File: src/rtl/abc_stim_driver.sv
// rtl/abc_stim_driver.sv - exhaustive A/B/C stimulus sweep with per-pattern F capture
//
// Purpose:
//   On start, drives the eight A/B/C input combinations 000..111 to a piece of
//   logic under stimulus. Each pattern is held for HOLD_CYCLES cycles and then
//   the F response is sampled for one cycle. The sampled responses are stored
//   in resp and the number of F=1 responses in f_count. A one-cycle done pulse
//   marks the end of a sweep.
//
// Parameters:
//   HOLD_CYCLES  cycles each pattern is driven before F is sampled (1..15)
//
// Ports:
//   clk          single clock, rising edge
//   rst          synchronous active-high reset
//   start        request one full 8-pattern sweep (accepted in IDLE only)
//   f_in         F response of the logic under stimulus
//   a_out        stimulus A (MSB of the pattern index)
//   b_out        stimulus B
//   c_out        stimulus C (LSB of the pattern index)
//   busy         high while a sweep is in progress
//   done         one-cycle pulse at the end of a sweep
//   resp[7:0]    resp[i] = F sampled for pattern i
//   f_count[3:0] number of patterns whose sampled F was 1
//
// Configuration:
//   ABC_DRV_LOOP_EN  when defined, start held high in DONE chains straight
//                    into the next sweep without passing through IDLE.

module abc_stim_driver #(
    parameter int HOLD_CYCLES = 2
) (
    input  logic       clk,
    input  logic       rst,
    input  logic       start,
    input  logic       f_in,
    output logic       a_out,
    output logic       b_out,
    output logic       c_out,
    output logic       busy,
    output logic       done,
    output logic [7:0] resp,
    output logic [3:0] f_count
);

    typedef enum logic [1:0] {
        IDLE   = 2'd0,
        DRIVE  = 2'd1,
        SAMPLE = 2'd2,
        DONE   = 2'd3
    } state_t;

    // The hold counter counts down to zero, so loading HOLD_CYCLES-1 gives
    // exactly HOLD_CYCLES cycles in DRIVE.
    localparam logic [3:0] HOLD_RELOAD = 4'(HOLD_CYCLES - 1);

    state_t     state;
    logic [2:0] idx;
    logic [3:0] hold_cnt;

    always_ff @(posedge clk) begin
        if (rst) begin
            state    <= IDLE;
            idx      <= 3'd0;
            hold_cnt <= 4'd0;
            a_out    <= 1'b0;
            b_out    <= 1'b0;
            c_out    <= 1'b0;
            busy     <= 1'b0;
            done     <= 1'b0;
            resp     <= 8'h00;
            f_count  <= 4'd0;
        end else begin
            case (state)
                IDLE: begin
                    done <= 1'b0;
                    {a_out, b_out, c_out} <= 3'b000;
                    if (start) begin
                        state    <= DRIVE;
                        idx      <= 3'd0;
                        hold_cnt <= HOLD_RELOAD;
                        busy     <= 1'b1;
                        resp     <= 8'h00;
                        f_count  <= 4'd0;
                    end
                end

                DRIVE: begin
                    if (hold_cnt == 4'd0) begin
                        state <= SAMPLE;
                    end else begin
                        hold_cnt <= hold_cnt - 4'd1;
                    end
                end

                SAMPLE: begin
                    resp[idx] <= f_in;
                    if (f_in) begin
                        f_count <= f_count + 4'd1;
                    end
                    if (idx == 3'd7) begin
                        // Last pattern: stimulus returns to zero together
                        // with the done pulse so DONE looks like IDLE.
                        state <= DONE;
                        busy  <= 1'b0;
                        done  <= 1'b1;
                        {a_out, b_out, c_out} <= 3'b000;
                    end else begin
                        state    <= DRIVE;
                        idx      <= idx + 3'd1;
                        hold_cnt <= HOLD_RELOAD;
                        {a_out, b_out, c_out} <= idx + 3'd1;
                    end
                end

                DONE: begin
                    done <= 1'b0;
`ifdef ABC_DRV_LOOP_EN
                    if (start) begin
                        state    <= DRIVE;
                        idx      <= 3'd0;
                        hold_cnt <= HOLD_RELOAD;
                        busy     <= 1'b1;
                        resp     <= 8'h00;
                        f_count  <= 4'd0;
                        {a_out, b_out, c_out} <= 3'b000;
                    end else begin
                        state <= IDLE;
                    end
`else
                    state <= IDLE;
`endif
                end

                default: begin
                    state <= IDLE;
                    busy  <= 1'b0;
                    done  <= 1'b0;
                    {a_out, b_out, c_out} <= 3'b000;
                end
            endcase
        end
    end

endmodule
File: config.mk
export PLATFORM = asap7
export DESIGN_NAME = abc_stim_driver
export DESIGN_NICKNAME = d
export VERILOG_FILES = /design/src/rtl/abc_stim_driver.sv
export SDC_FILE = /design/constraint.sdc
export NUM_CORES = 1
export LEC_CHECK = 0
export BUFFER_PORTS_ARGS = -buffer_cell BUFx2_ASAP7_75t_R
export CAP_MARGIN = 0
export CORE_AREA = 1 1 7.3 7.5
export CORNER = TC
export CTS_CLUSTER_SIZE = 24
export DETAILED_ROUTE_END_ITERATION = 10
export DIE_AREA = 0 0 8.3 8.5
export GPL_TIMING_DRIVEN = 1
export HOLD_SLACK_MARGIN = 2.0
export PLACE_DENSITY = 0.85
export SYNTH_ARGS = -nofsm -noshare
export SYNTH_HDL_FRONTEND = slang
export SYNTH_SLANG_ARGS = --single-unit
export TNS_END_PERCENT = 100
File: constraint.sdc
# times in ps, capacitances in fF
create_clock -name clk -period 510 [get_ports clk]
set_input_delay 102 -clock clk [delete_from_list [all_inputs] [get_ports clk]]
set_output_delay 102 -clock clk [all_outputs]
set_load 5 [all_outputs]
==> flow_summary.yaml, run 1 <==
outcome:
  status: "complete, no violations"
route:
  vias_per_cell: 6.44
  drcViolationCount: 0
  wl_per_cell_um: 1.59
  via_count: 1481
  ant_nets: 0
  firstDrtPassIters: 4
  drt_iter0_markers: 46
  totalWireLength_um: 366
die:
  die_y_um: 8.50
  start_util_pct: 54.3
  chipWidth_um: 8.30
  core_area_sq_um: 38.9
  dieArea_sq_um: 70.6
  rows: 23
  io_pins: 21
setup_path:
  crit_slowest_cell: "DFFHQNx1"
  cp_max_fo: 3
  cp-end-kind: "output port"
  crit_type: "reg2out"
  cp.required_ps: 408
  path_cells: "INVx1, BUFx2"
  critPathLaunchType: "register"
  path_buf_inv: 2
  critical-path-top-delay-family: "flip-flops"
  arrival_ps: 177
  slowest_delay_ps: 69
logic_synthesis:
  ys_seq_area_share_pct: 35.9
  yosys_warnings: 1
  avgSynthCellArea_sq_um: 0.123
  synthesis.area_sq_um: 21.1
  syn_nets: 175
  ys_types: 27
  yosysTopAreaCell: "DFFHQNx1"
  netlist.area_leader.share_pct: 35.9
  syn_inst: 171
  synth-seq-cells: 26
  synthTopCellsByArea: "DFFHQNx1 (36%), NOR2x1 (5.4%), AOI211x1 (5.0%)"
sta:
  setup_viol: 0
  worst_pin_slew_ps: 152
  max_freq_mhz: 3590
  tns_ps: 0
  fin_skew_ps: 4.98
  rsz0062_at_grt: "no"
  fin_crit_ps: 279
  finalCritPeriodShare_pct: 54.6
  maxSlewViolCount: 0
  final_hold_viol_count: 0
  max-slew-margin-rel_pct: 52.5
global_routing:
  grt_pass1_vias: 1394
  grt_usage_pct: 6.74
  grt_pass1_wl_um: 613
  grt-ovfl-total: 0
  grt_max_degree: 22
clock_network:
  clk_latency_ps: 51
  cts-hold-fix-buffers: 0
  cts-resized-gates: 0
  clk_path_buf_depth: 2
  cts_tree: "done"
  cts.sinks: 26
  cts.htree.levels: 1
  cts.clk_slew.worst_paths_ps: 44
  numCtsBuffers: 3
  cts_root_buf: "BUFx2"
  post_cts.repair.setup_buffers: 0
layout:
  fin_nets: 189
  area_delta_synth_final_pct: 10.7
  regArea_sq_um: 7.58
  drive_above_1_share_pct: 33.7
  n_antenna_cell: 0
  utilization_pct: 60.1
  multiInputGateArea_sq_um: 11.5
  fillerInstances: 212
power:
  power_density_mw_per_mm2: 4990
  ir_drop_uv: 1730
  p_leak_nw: 20.4
flow_run:
  drv_cap: 0
placed_design:
  gp_congestion: 0.474
  io_buffers: 20
  hpwlAfterDp_um: 278
worst_hold_path:
  hp-class: "reg2reg"
==> through the flow <==
step	total power [mW]	worst slack (ps)	instance area, sq um	hold WS, ps	std cells
after floorplan	0.0899	255	21.1	70.2	171
after global placement	0.0910	195	23.0	68.3	226
after detailed placement	0.0915	190	23.0	67.2	226
after CTS	0.117	230	23.4	66.9	230
after global routing	0.119	225	23.4	71.2	230
final	0.117	231	23.4	67.6	230
==> state kept, by name, indices dropped and copies added (netlist names) <==
register,count
a_out,1
b_out,1
busy,1
c_out,1
done,1
f_count,4
hold_cnt,4
idx,3
resp,8
state,2
==> tightest hold or removal path: cells and delay by family (launching register included) <==
family	cells	cell delay, ps
buffers and inverters	1	12
AOI/OAI and AO/OA	1	11
and+or+nand+nor	1	10
DFF	1	55
==> metal layers <==
metal  global-route usage, %  vias to the layer above  routed length [um]
M1                         -                      611                   -
M2                      14.3                      780                 131
M3                      14.5                       74                 190
M4                      2.14                       11                  35
M5                      1.67                        3                   7
M6                         0                        2                   0
M7                         0                        -                   0
==> area by class of cell <==
class | count | share of cell area (%)
timing repair buffer | 20 | 6.24
clock buffer | 4 | 1.43
multi-input combinational | 109 | 49.3
tap | 46 | 5.74
inverter | 25 | 4.80
sequential | 26 | 32.4
==> cells by family after synthesis <==
kind of cell | after synthesis | synth area share, %
AO/OA/AOI/OAI | 44 | 25.0
XOR/XNOR | 4 | 3.04
buffers and inverters | 36 | 9.46
flip-flops | 26 | 35.9
AND/OR/NAND/NOR | 61 | 26.6
==> synthesized netlist by cell type <==
master / instances
OA21x2: 8
INVx1: 23
OR2x2: 9
INVx2: 2
AOI22x1: 2
OAI21x1: 2
DFFHQNx1: 26
XNOR2x2: 3
AND3x1: 8
AO32x1: 1
OR4x1: 3
NOR2x1: 13
AO21x1: 10
NAND3x1: 1
OA211x2: 5
AND4x1: 7
AO22x1: 2
XOR2x2: 1
AO221x1: 4
AND2x2: 10
BUFx6f: 1
BUFx2: 10
OR3x1: 5
AOI211x1: 6
AND5x1: 2
AOI21x1: 4
NAND2x1: 3
==> power breakdown <==
group	leakage [nW]	switching, mW	internal (mW)
clock network	0.341	0.0181	0.00968
logic	14.3	0.0126	0.00943
registers	5.73	0.00415	0.0626
total	20.4	0.0349	0.0817
==> worst paths after layout <==
check,slack [ps],to,startpoint,depth (start not counted)
hold reg to reg,68,a_out,a_out,3
setup / recovery,231,f_count[1],f_count[1],2
hold / removal,68,a_out,a_out,3
setup reg to reg,244,hold_cnt[1],state[0],4
==> cell usage in the layout, fill, tap and decap left out, types with 2 or more instances in the layout <==
master	Yosys	final
INVx2	2	2
AND4x1	7	7
OR2x2	9	9
AND2x2	10	10
OR4x1	3	3
OA211x2	5	5
AO22x1	2	2
AOI21x1	4	4
AND3x1	8	8
NAND2x1	3	3
AOI211x1	6	6
AND5x1	2	2
AOI22x1	2	2
OA21x2	8	8
AO221x1	4	4
AO21x1	10	10
XNOR2x2	3	3
INVx1	23	23
OAI21x1	2	2
OR3x1	5	5
DFFHQNx1	26	26
BUFx2	10	23
NOR2x1	13	13
Note: power is estimated with default switching activity, not from simulation.
==> run 2, diff against run 1 <==
--- a/config.mk
+++ b/config.mk
@@ -7,14 +7,14 @@
 export LEC_CHECK = 0
 export BUFFER_PORTS_ARGS = -buffer_cell BUFx2_ASAP7_75t_R
 export CAP_MARGIN = 0
-export CORE_AREA = 1 1 7.3 7.5
+export CORE_AREA = 1 1 7.5 7.7
 export CORNER = TC
 export CTS_CLUSTER_SIZE = 24
 export DETAILED_ROUTE_END_ITERATION = 10
-export DIE_AREA = 0 0 8.3 8.5
+export DIE_AREA = 0 0 8.5 8.7
 export GPL_TIMING_DRIVEN = 1
 export HOLD_SLACK_MARGIN = 2.0
-export PLACE_DENSITY = 0.85
+export PLACE_DENSITY = 0.84
 export SYNTH_ARGS = -nofsm -noshare
 export SYNTH_HDL_FRONTEND = slang
 export SYNTH_SLANG_ARGS = --single-unit
==> constraint.sdc (replaced) <==
# times in ps, capacitances in fF
create_clock -name clk -period 250 [get_ports clk]
set_input_delay 50 -clock clk [delete_from_list [all_inputs] [get_ports clk]]
set_output_delay 50 -clock clk [all_outputs]
set_load 5 [all_outputs]
==> run 2 against run 1 <==
Clock skew grew 2.0 ps. Flip-flop and latch count did not move. Utilization decreased by 2.2 points. Routed wire length is 4.9% lower. Setup slack worse by 210 ps.
==> flow_summary.yaml, run 2 (synthesized netlist as in run 1, its figures left out) <==
die:
  rows: 24
  chipWidth_um: 8.50
  dieArea_sq_um: 74.0
  die_y_um: 8.70
  io_pins: 21
  core_area_sq_um: 41.6
  start_util_pct: 50.7
layout:
  largestRegisters: "resp x8, f_count x4, hold_cnt x4"
  fin_nets: 197
  area_delta_synth_final_pct: 14.1
  largest-register: "resp"
  final_common_cell: "DFFHQNx1"
  n_antenna_cell: 0
  largest_reg_flops: 8
  drive_above_1_share_pct: 36.5
  fillerInstances: 224
  mostFrequentLayoutCells: "DFFHQNx1 (26), INVx1 (23), BUFx2 (23)"
setup_path:
  cp_max_fo: 19
  critical-path-top-delay-family: "simple AND/OR/NAND/NOR gates"
  critPathLaunchType: "register"
  arrival_ps: 271
  path_buf_inv: 1
  crit_slowest_cell: "DFFHQNx1"
  cp.depth: 4
  crit_type: "reg2reg"
  slowest_delay_ps: 66
  cp-end-kind: "register"
  reg2regPathDepth: 4
  path_cells: "INVx2, AND4x1, AND3x1, OR2x2"
  cp.required_ps: 291
global_routing:
  grt_pass1_vias: 1396
  grt_max_degree: 20
  grt-ovfl-total: 0
  grt_usage_pct: 5.98
  grt_pass1_wl_um: 577
sta:
  maxSlewViolCount: 0
  rsz0062_at_grt: "no"
  finalCritPeriodShare_pct: 92.1
  setup_viol: 0
  fin_crit_ps: 230
  final_hold_viol_count: 0
  worst_pin_slew_ps: 86.5
  max_freq_mhz: 4340
  setup_ws_ps: 19.7
  tns_ps: 0
  max-slew-margin-rel_pct: 73.0
  fin_skew_ps: 6.94
power:
  p_leak_nw: 21.5
  p_sw_mw: 0.0737
  power_density_mw_per_mm2: 9860
  pwr-share-comb_pct: 21.9
  ir_drop_uv: 2220
  intPower_mw: 0.164
  clkPwrFrac_pct: 22.5
  pwr-share-seq_pct: 55.6
  p_sw_share_pct: 31.0
worst_hold_path:
  holdPathStages: 3
  hp-class: "in2reg"
route:
  wl_m3_um: 177
  m4WireLength_um: 30
  ant_nets: 0
  wl_m2_um: 131
  firstDrtPassIters: 4
  drt_iter0_markers: 27
  drcViolationCount: 0
  vias_per_cell: 6.25
  wl_per_cell_um: 1.45
  via_count: 1501
  totalWireLength_um: 348
placed_design:
  pre_cts_ws_ps: 27.5
  hpwlAfterDp_um: 257
  gp_congestion: 0.478
  io_buffers: 20
outcome:
  status: "complete, no violations"
clock_network:
  cts-resized-gates: 0
  cts_root_buf: "BUFx2"
  cts.clk_slew.worst_paths_ps: 49
  numCtsBuffers: 3
  post_cts.repair.setup_buffers: 0
  cts.htree.levels: 1
  clk_latency_ps: 53
  cts_tree: "done"
  cts-hold-fix-buffers: 0
  cts.sinks: 26
  clk_path_buf_depth: 2
flow_run:
  drv_cap: 0
[run 2: changes by cell type in the layout (fill, tap and decap cells not counted)]
| cell | delta |
|---|---|
| BUFx3 | +8 |
| BUFx4f | -1 |
| INVx3 | +1 |
[run 2: path summary, 6_finish.rpt]
path	end	from	slack, ps
setup / recovery	resp[1]	state[1]	20
hold / removal	hold_cnt[2]	rst	29
setup reg to reg	resp[1]	state[1]	20
hold reg to reg	a_out	a_out	64
[run 2: worst reg2reg max path, delay by kind of cell, from the launching register on]
family,cells,stage delay [ps]
buf+inv,1,38
simple gates,3,114
flops,1,66
[run 2: area by class of cell]
cell class,instances,area (sq um),share of cell area [%]
Clock inverter,1,0.0729,0.303
Multi-Input combinational cell,109,11.5,47.9
Tap cell,48,1.40,5.81
Inverter,25,1.12,4.66
Clock buffer,3,0.219,0.908
Sequential cell,26,7.58,31.5
Timing Repair Buffer,28,2.16,8.96
[run 2: metal layers]
layer,global-route usage [%],vias up,part of all wire [%]
M5,1.91,0,2.3
M7,0,-,0
M2,13.4,793,38
M6,0,0,0
M3,11.8,65,51
M4,2.04,16,8.6
M1,-,627,-
[run 2: power groups by stage]
stage / Combinational, mW / Sequential, mW / Clock [mW]
6_report: 0.0520 / 0.132 / 0.0535
5_1_grt: 0.0542 / 0.132 / 0.0580
4_1_cts: 0.0520 / 0.132 / 0.0541
3_5_place_dp: 0.0518 / 0.138 / 0
3_3_place_gp: 0.0514 / 0.138 / 0
2_1_floorplan: 0.0473 / 0.136 / 0
[run 2: per-stage QoR]
step	cells	utilization [%]	hold slack (ps)	total power, mW	instance area, sq um
after floorplan	171	-	68.7	0.183	21.1
after global placement	236	57.1	64.7	0.189	23.8
after detailed placement	236	57.1	66.4	0.190	23.8
final	240	57.8	28.6	0.238	24.1
after CTS	240	57.8	28.7	0.238	24.1
after global routing	240	57.8	28.4	0.245	24.1
==> run 3, diff against run 2 <==
--- a/config.mk
+++ b/config.mk
@@ -5,7 +5,7 @@
 export SDC_FILE = /design/constraint.sdc
 export NUM_CORES = 1
 export LEC_CHECK = 0
-export BUFFER_PORTS_ARGS = -buffer_cell BUFx2_ASAP7_75t_R
+export BUFFER_PORTS_ARGS = -buffer_cell BUFx4_ASAP7_75t_R
 export CAP_MARGIN = 0
 export CORE_AREA = 1 1 7.5 7.7
 export CORNER = TC
@@ -13,7 +13,7 @@
 export DETAILED_ROUTE_END_ITERATION = 10
 export DIE_AREA = 0 0 8.5 8.7
 export GPL_TIMING_DRIVEN = 1
-export HOLD_SLACK_MARGIN = 2.0
+export HOLD_SLACK_MARGIN = 6.0
 export PLACE_DENSITY = 0.84
 export SYNTH_ARGS = -nofsm -noshare
 export SYNTH_HDL_FRONTEND = slang
==> run 3 against run 2 <==
Clock power grew 5.6%. Highest routed layer unchanged. Register-to-register slack is essentially flat. Largest cell class unchanged. Setup slack gained 0.37 ps. Routed wire length grew 6.0%. Clock-buffer cell count grew 1. Fmax grew 0.16%. Clock skew shrank 0.61 ps. Cell count is the same. Cell area grew 2.6%.
==> flow_summary.yaml, run 3 (synthesized netlist as in run 1, its figures left out) <==
power:
  ir_drop_uv: 2320
  power_density_mw_per_mm2: 9780
  p_leak_nw: 23.4
setup_path:
  r2r_start: "idx[2]"
  crit_type: "reg2reg"
  cp.required_ps: 301
  arrival_ps: 281
  cp-end-kind: "register"
  rrSetupSlack_ps: 20
  cp_max_fo: 8
  reg2regPathDepth: 4
  critPathLaunchType: "register"
  timing.rr.end: "hold_cnt[0]"
clock_network:
  cts.clk_slew.worst_paths_ps: 46
  cts-hold-fix-buffers: 0
  cts-resized-gates: 0
  clk_path_buf_depth: 2
  cts_root_buf: "BUFx2"
  cts.sinks: 26
  clk_latency_ps: 52
  cts.htree.levels: 1
  post_cts.repair.setup_buffers: 0
  numCtsBuffers: 3
  cts_tree: "done"
layout:
  largestRegisters: "resp x8, f_count x4, hold_cnt x4"
  fin_area_sq_um: 24.7
  largest-register: "resp"
  fillerInstances: 226
  n_antenna_cell: 0
  instances_no_fill: 240
  largest_reg_flops: 8
  fin_nets: 197
  area_delta_synth_final_pct: 17.1
  drive_above_1_share_pct: 36.5
  final_common_cell: "DFFHQNx1"
  mostFrequentLayoutCells: "DFFHQNx1 (26), INVx1 (23), BUFx4 (20)"
sta:
  setup_viol: 0
  fin_crit_ps: 230
  finalCritPeriodShare_pct: 92.0
  tns_ps: 0
  max_freq_mhz: 4350
  final_hold_viol_count: 0
  fin_hold_ws_ps: 37.2
  max-slew-margin-rel_pct: 78.7
  worst_pin_slew_ps: 68.0
  maxSlewViolCount: 0
  fin_skew_ps: 6.33
  setup_ws_ps: 20.1
  rsz0062_at_grt: "no"
placed_design:
  pre_cts_ws_ps: 27.1
  placed_area_sq_um: 24.4
  dp_cells: 236
  io_buffers: 20
  hpwlAfterDp_um: 278
  gp_congestion: 0.482
global_routing:
  grt_max_degree: 22
  grtUsagem4_pct: 1.81
  grt_pass1_vias: 1442
  grt-ovfl-total: 0
  m3_usage_pct: 13.3
  use_m2_pct: 14.2
  grt-busiest-layer: "M2"
  grt_usage_pct: 6.40
  grt_pass1_wl_um: 620
outcome:
  status: "complete, no violations"
die:
  core_area_sq_um: 41.6
  dieArea_sq_um: 74.0
  rows: 24
  io_pins: 21
  start_util_pct: 50.7
  die_y_um: 8.70
  chipWidth_um: 8.50
worst_hold_path:
  hp-class: "in2reg"
  holdPathStages: 3
  hold_end: "idx[1]"
  hold_start: "rst"
route:
  totalWireLength_um: 369
  drcViolationCount: 0
  wl_per_cell_um: 1.54
  via_count: 1512
  drt_iter0_markers: 48
  firstDrtPassIters: 4
  vias_per_cell: 6.30
  ant_nets: 0
flow_run:
  drv_cap: 0
-- run 3: changes by cell type in the layout (fill, tap and decap cells not counted), sizes merged --
cell | before | now
BUF | 31 | 32
INV | 26 | 25
-- run 3: area by class of cell --
cell class | instances | area [sq um] | share of cell area (%)
Multi-Input combinational cell | 109 | 11.5 | 46.7
Sequential cell | 26 | 7.58 | 30.7
Timing Repair Buffer | 28 | 2.74 | 11.1
Tap cell | 48 | 1.40 | 5.66
Inverter | 25 | 1.12 | 4.54
Clock buffer | 4 | 0.335 | 1.36
-- run 3: worst max path at each step --
stage | from | end | slack [ps]
2_1_floorplan | state[1] | f_count[1] | 20
3_3_place_gp | state[1] | hold_cnt[0] | 29
3_5_place_dp | state[1] | hold_cnt[0] | 27
4_1_cts | f_count[0] | f_count[0] | 23
5_1_grt | state[1] | resp[0] | 13
6_report | idx[2] | hold_cnt[0] | 20
-- run 3: worst max-delay path, stage by stage (launching register included) --
cell and delay, ps:
DFFHQNx1 84, OR4x1 57, OA21x2 25, OR3x1 28
OA211x2 35
-- run 3: report_power, final --
group | internal, mW | switching [mW] | total (mW)
Combinational | 0.0228 | 0.0308 | 0.0537
Clock | 0.0198 | 0.0368 | 0.0565
Sequential | 0.128 | 0.00391 | 0.132
Total | 0.170 | 0.0715 | 0.242
-- run 3: through the flow --
| stage | total power, mW | util, % |
|---|---|---|
| 6_report | 0.242 | 59.3 |
| 2_1_floorplan | 0.183 | - |
| 4_1_cts | 0.243 | 59.3 |
| 3_3_place_gp | 0.190 | 58.5 |
| 3_5_place_dp | 0.191 | 58.5 |
| 5_1_grt | 0.248 | 59.3 |
-- run 3: layer usage --
layer	up-vias	wire [um]
M5	0	8
M6	0	0
M7	-	0
M4	15	28
M2	790	144
M3	80	188
M1	627	-
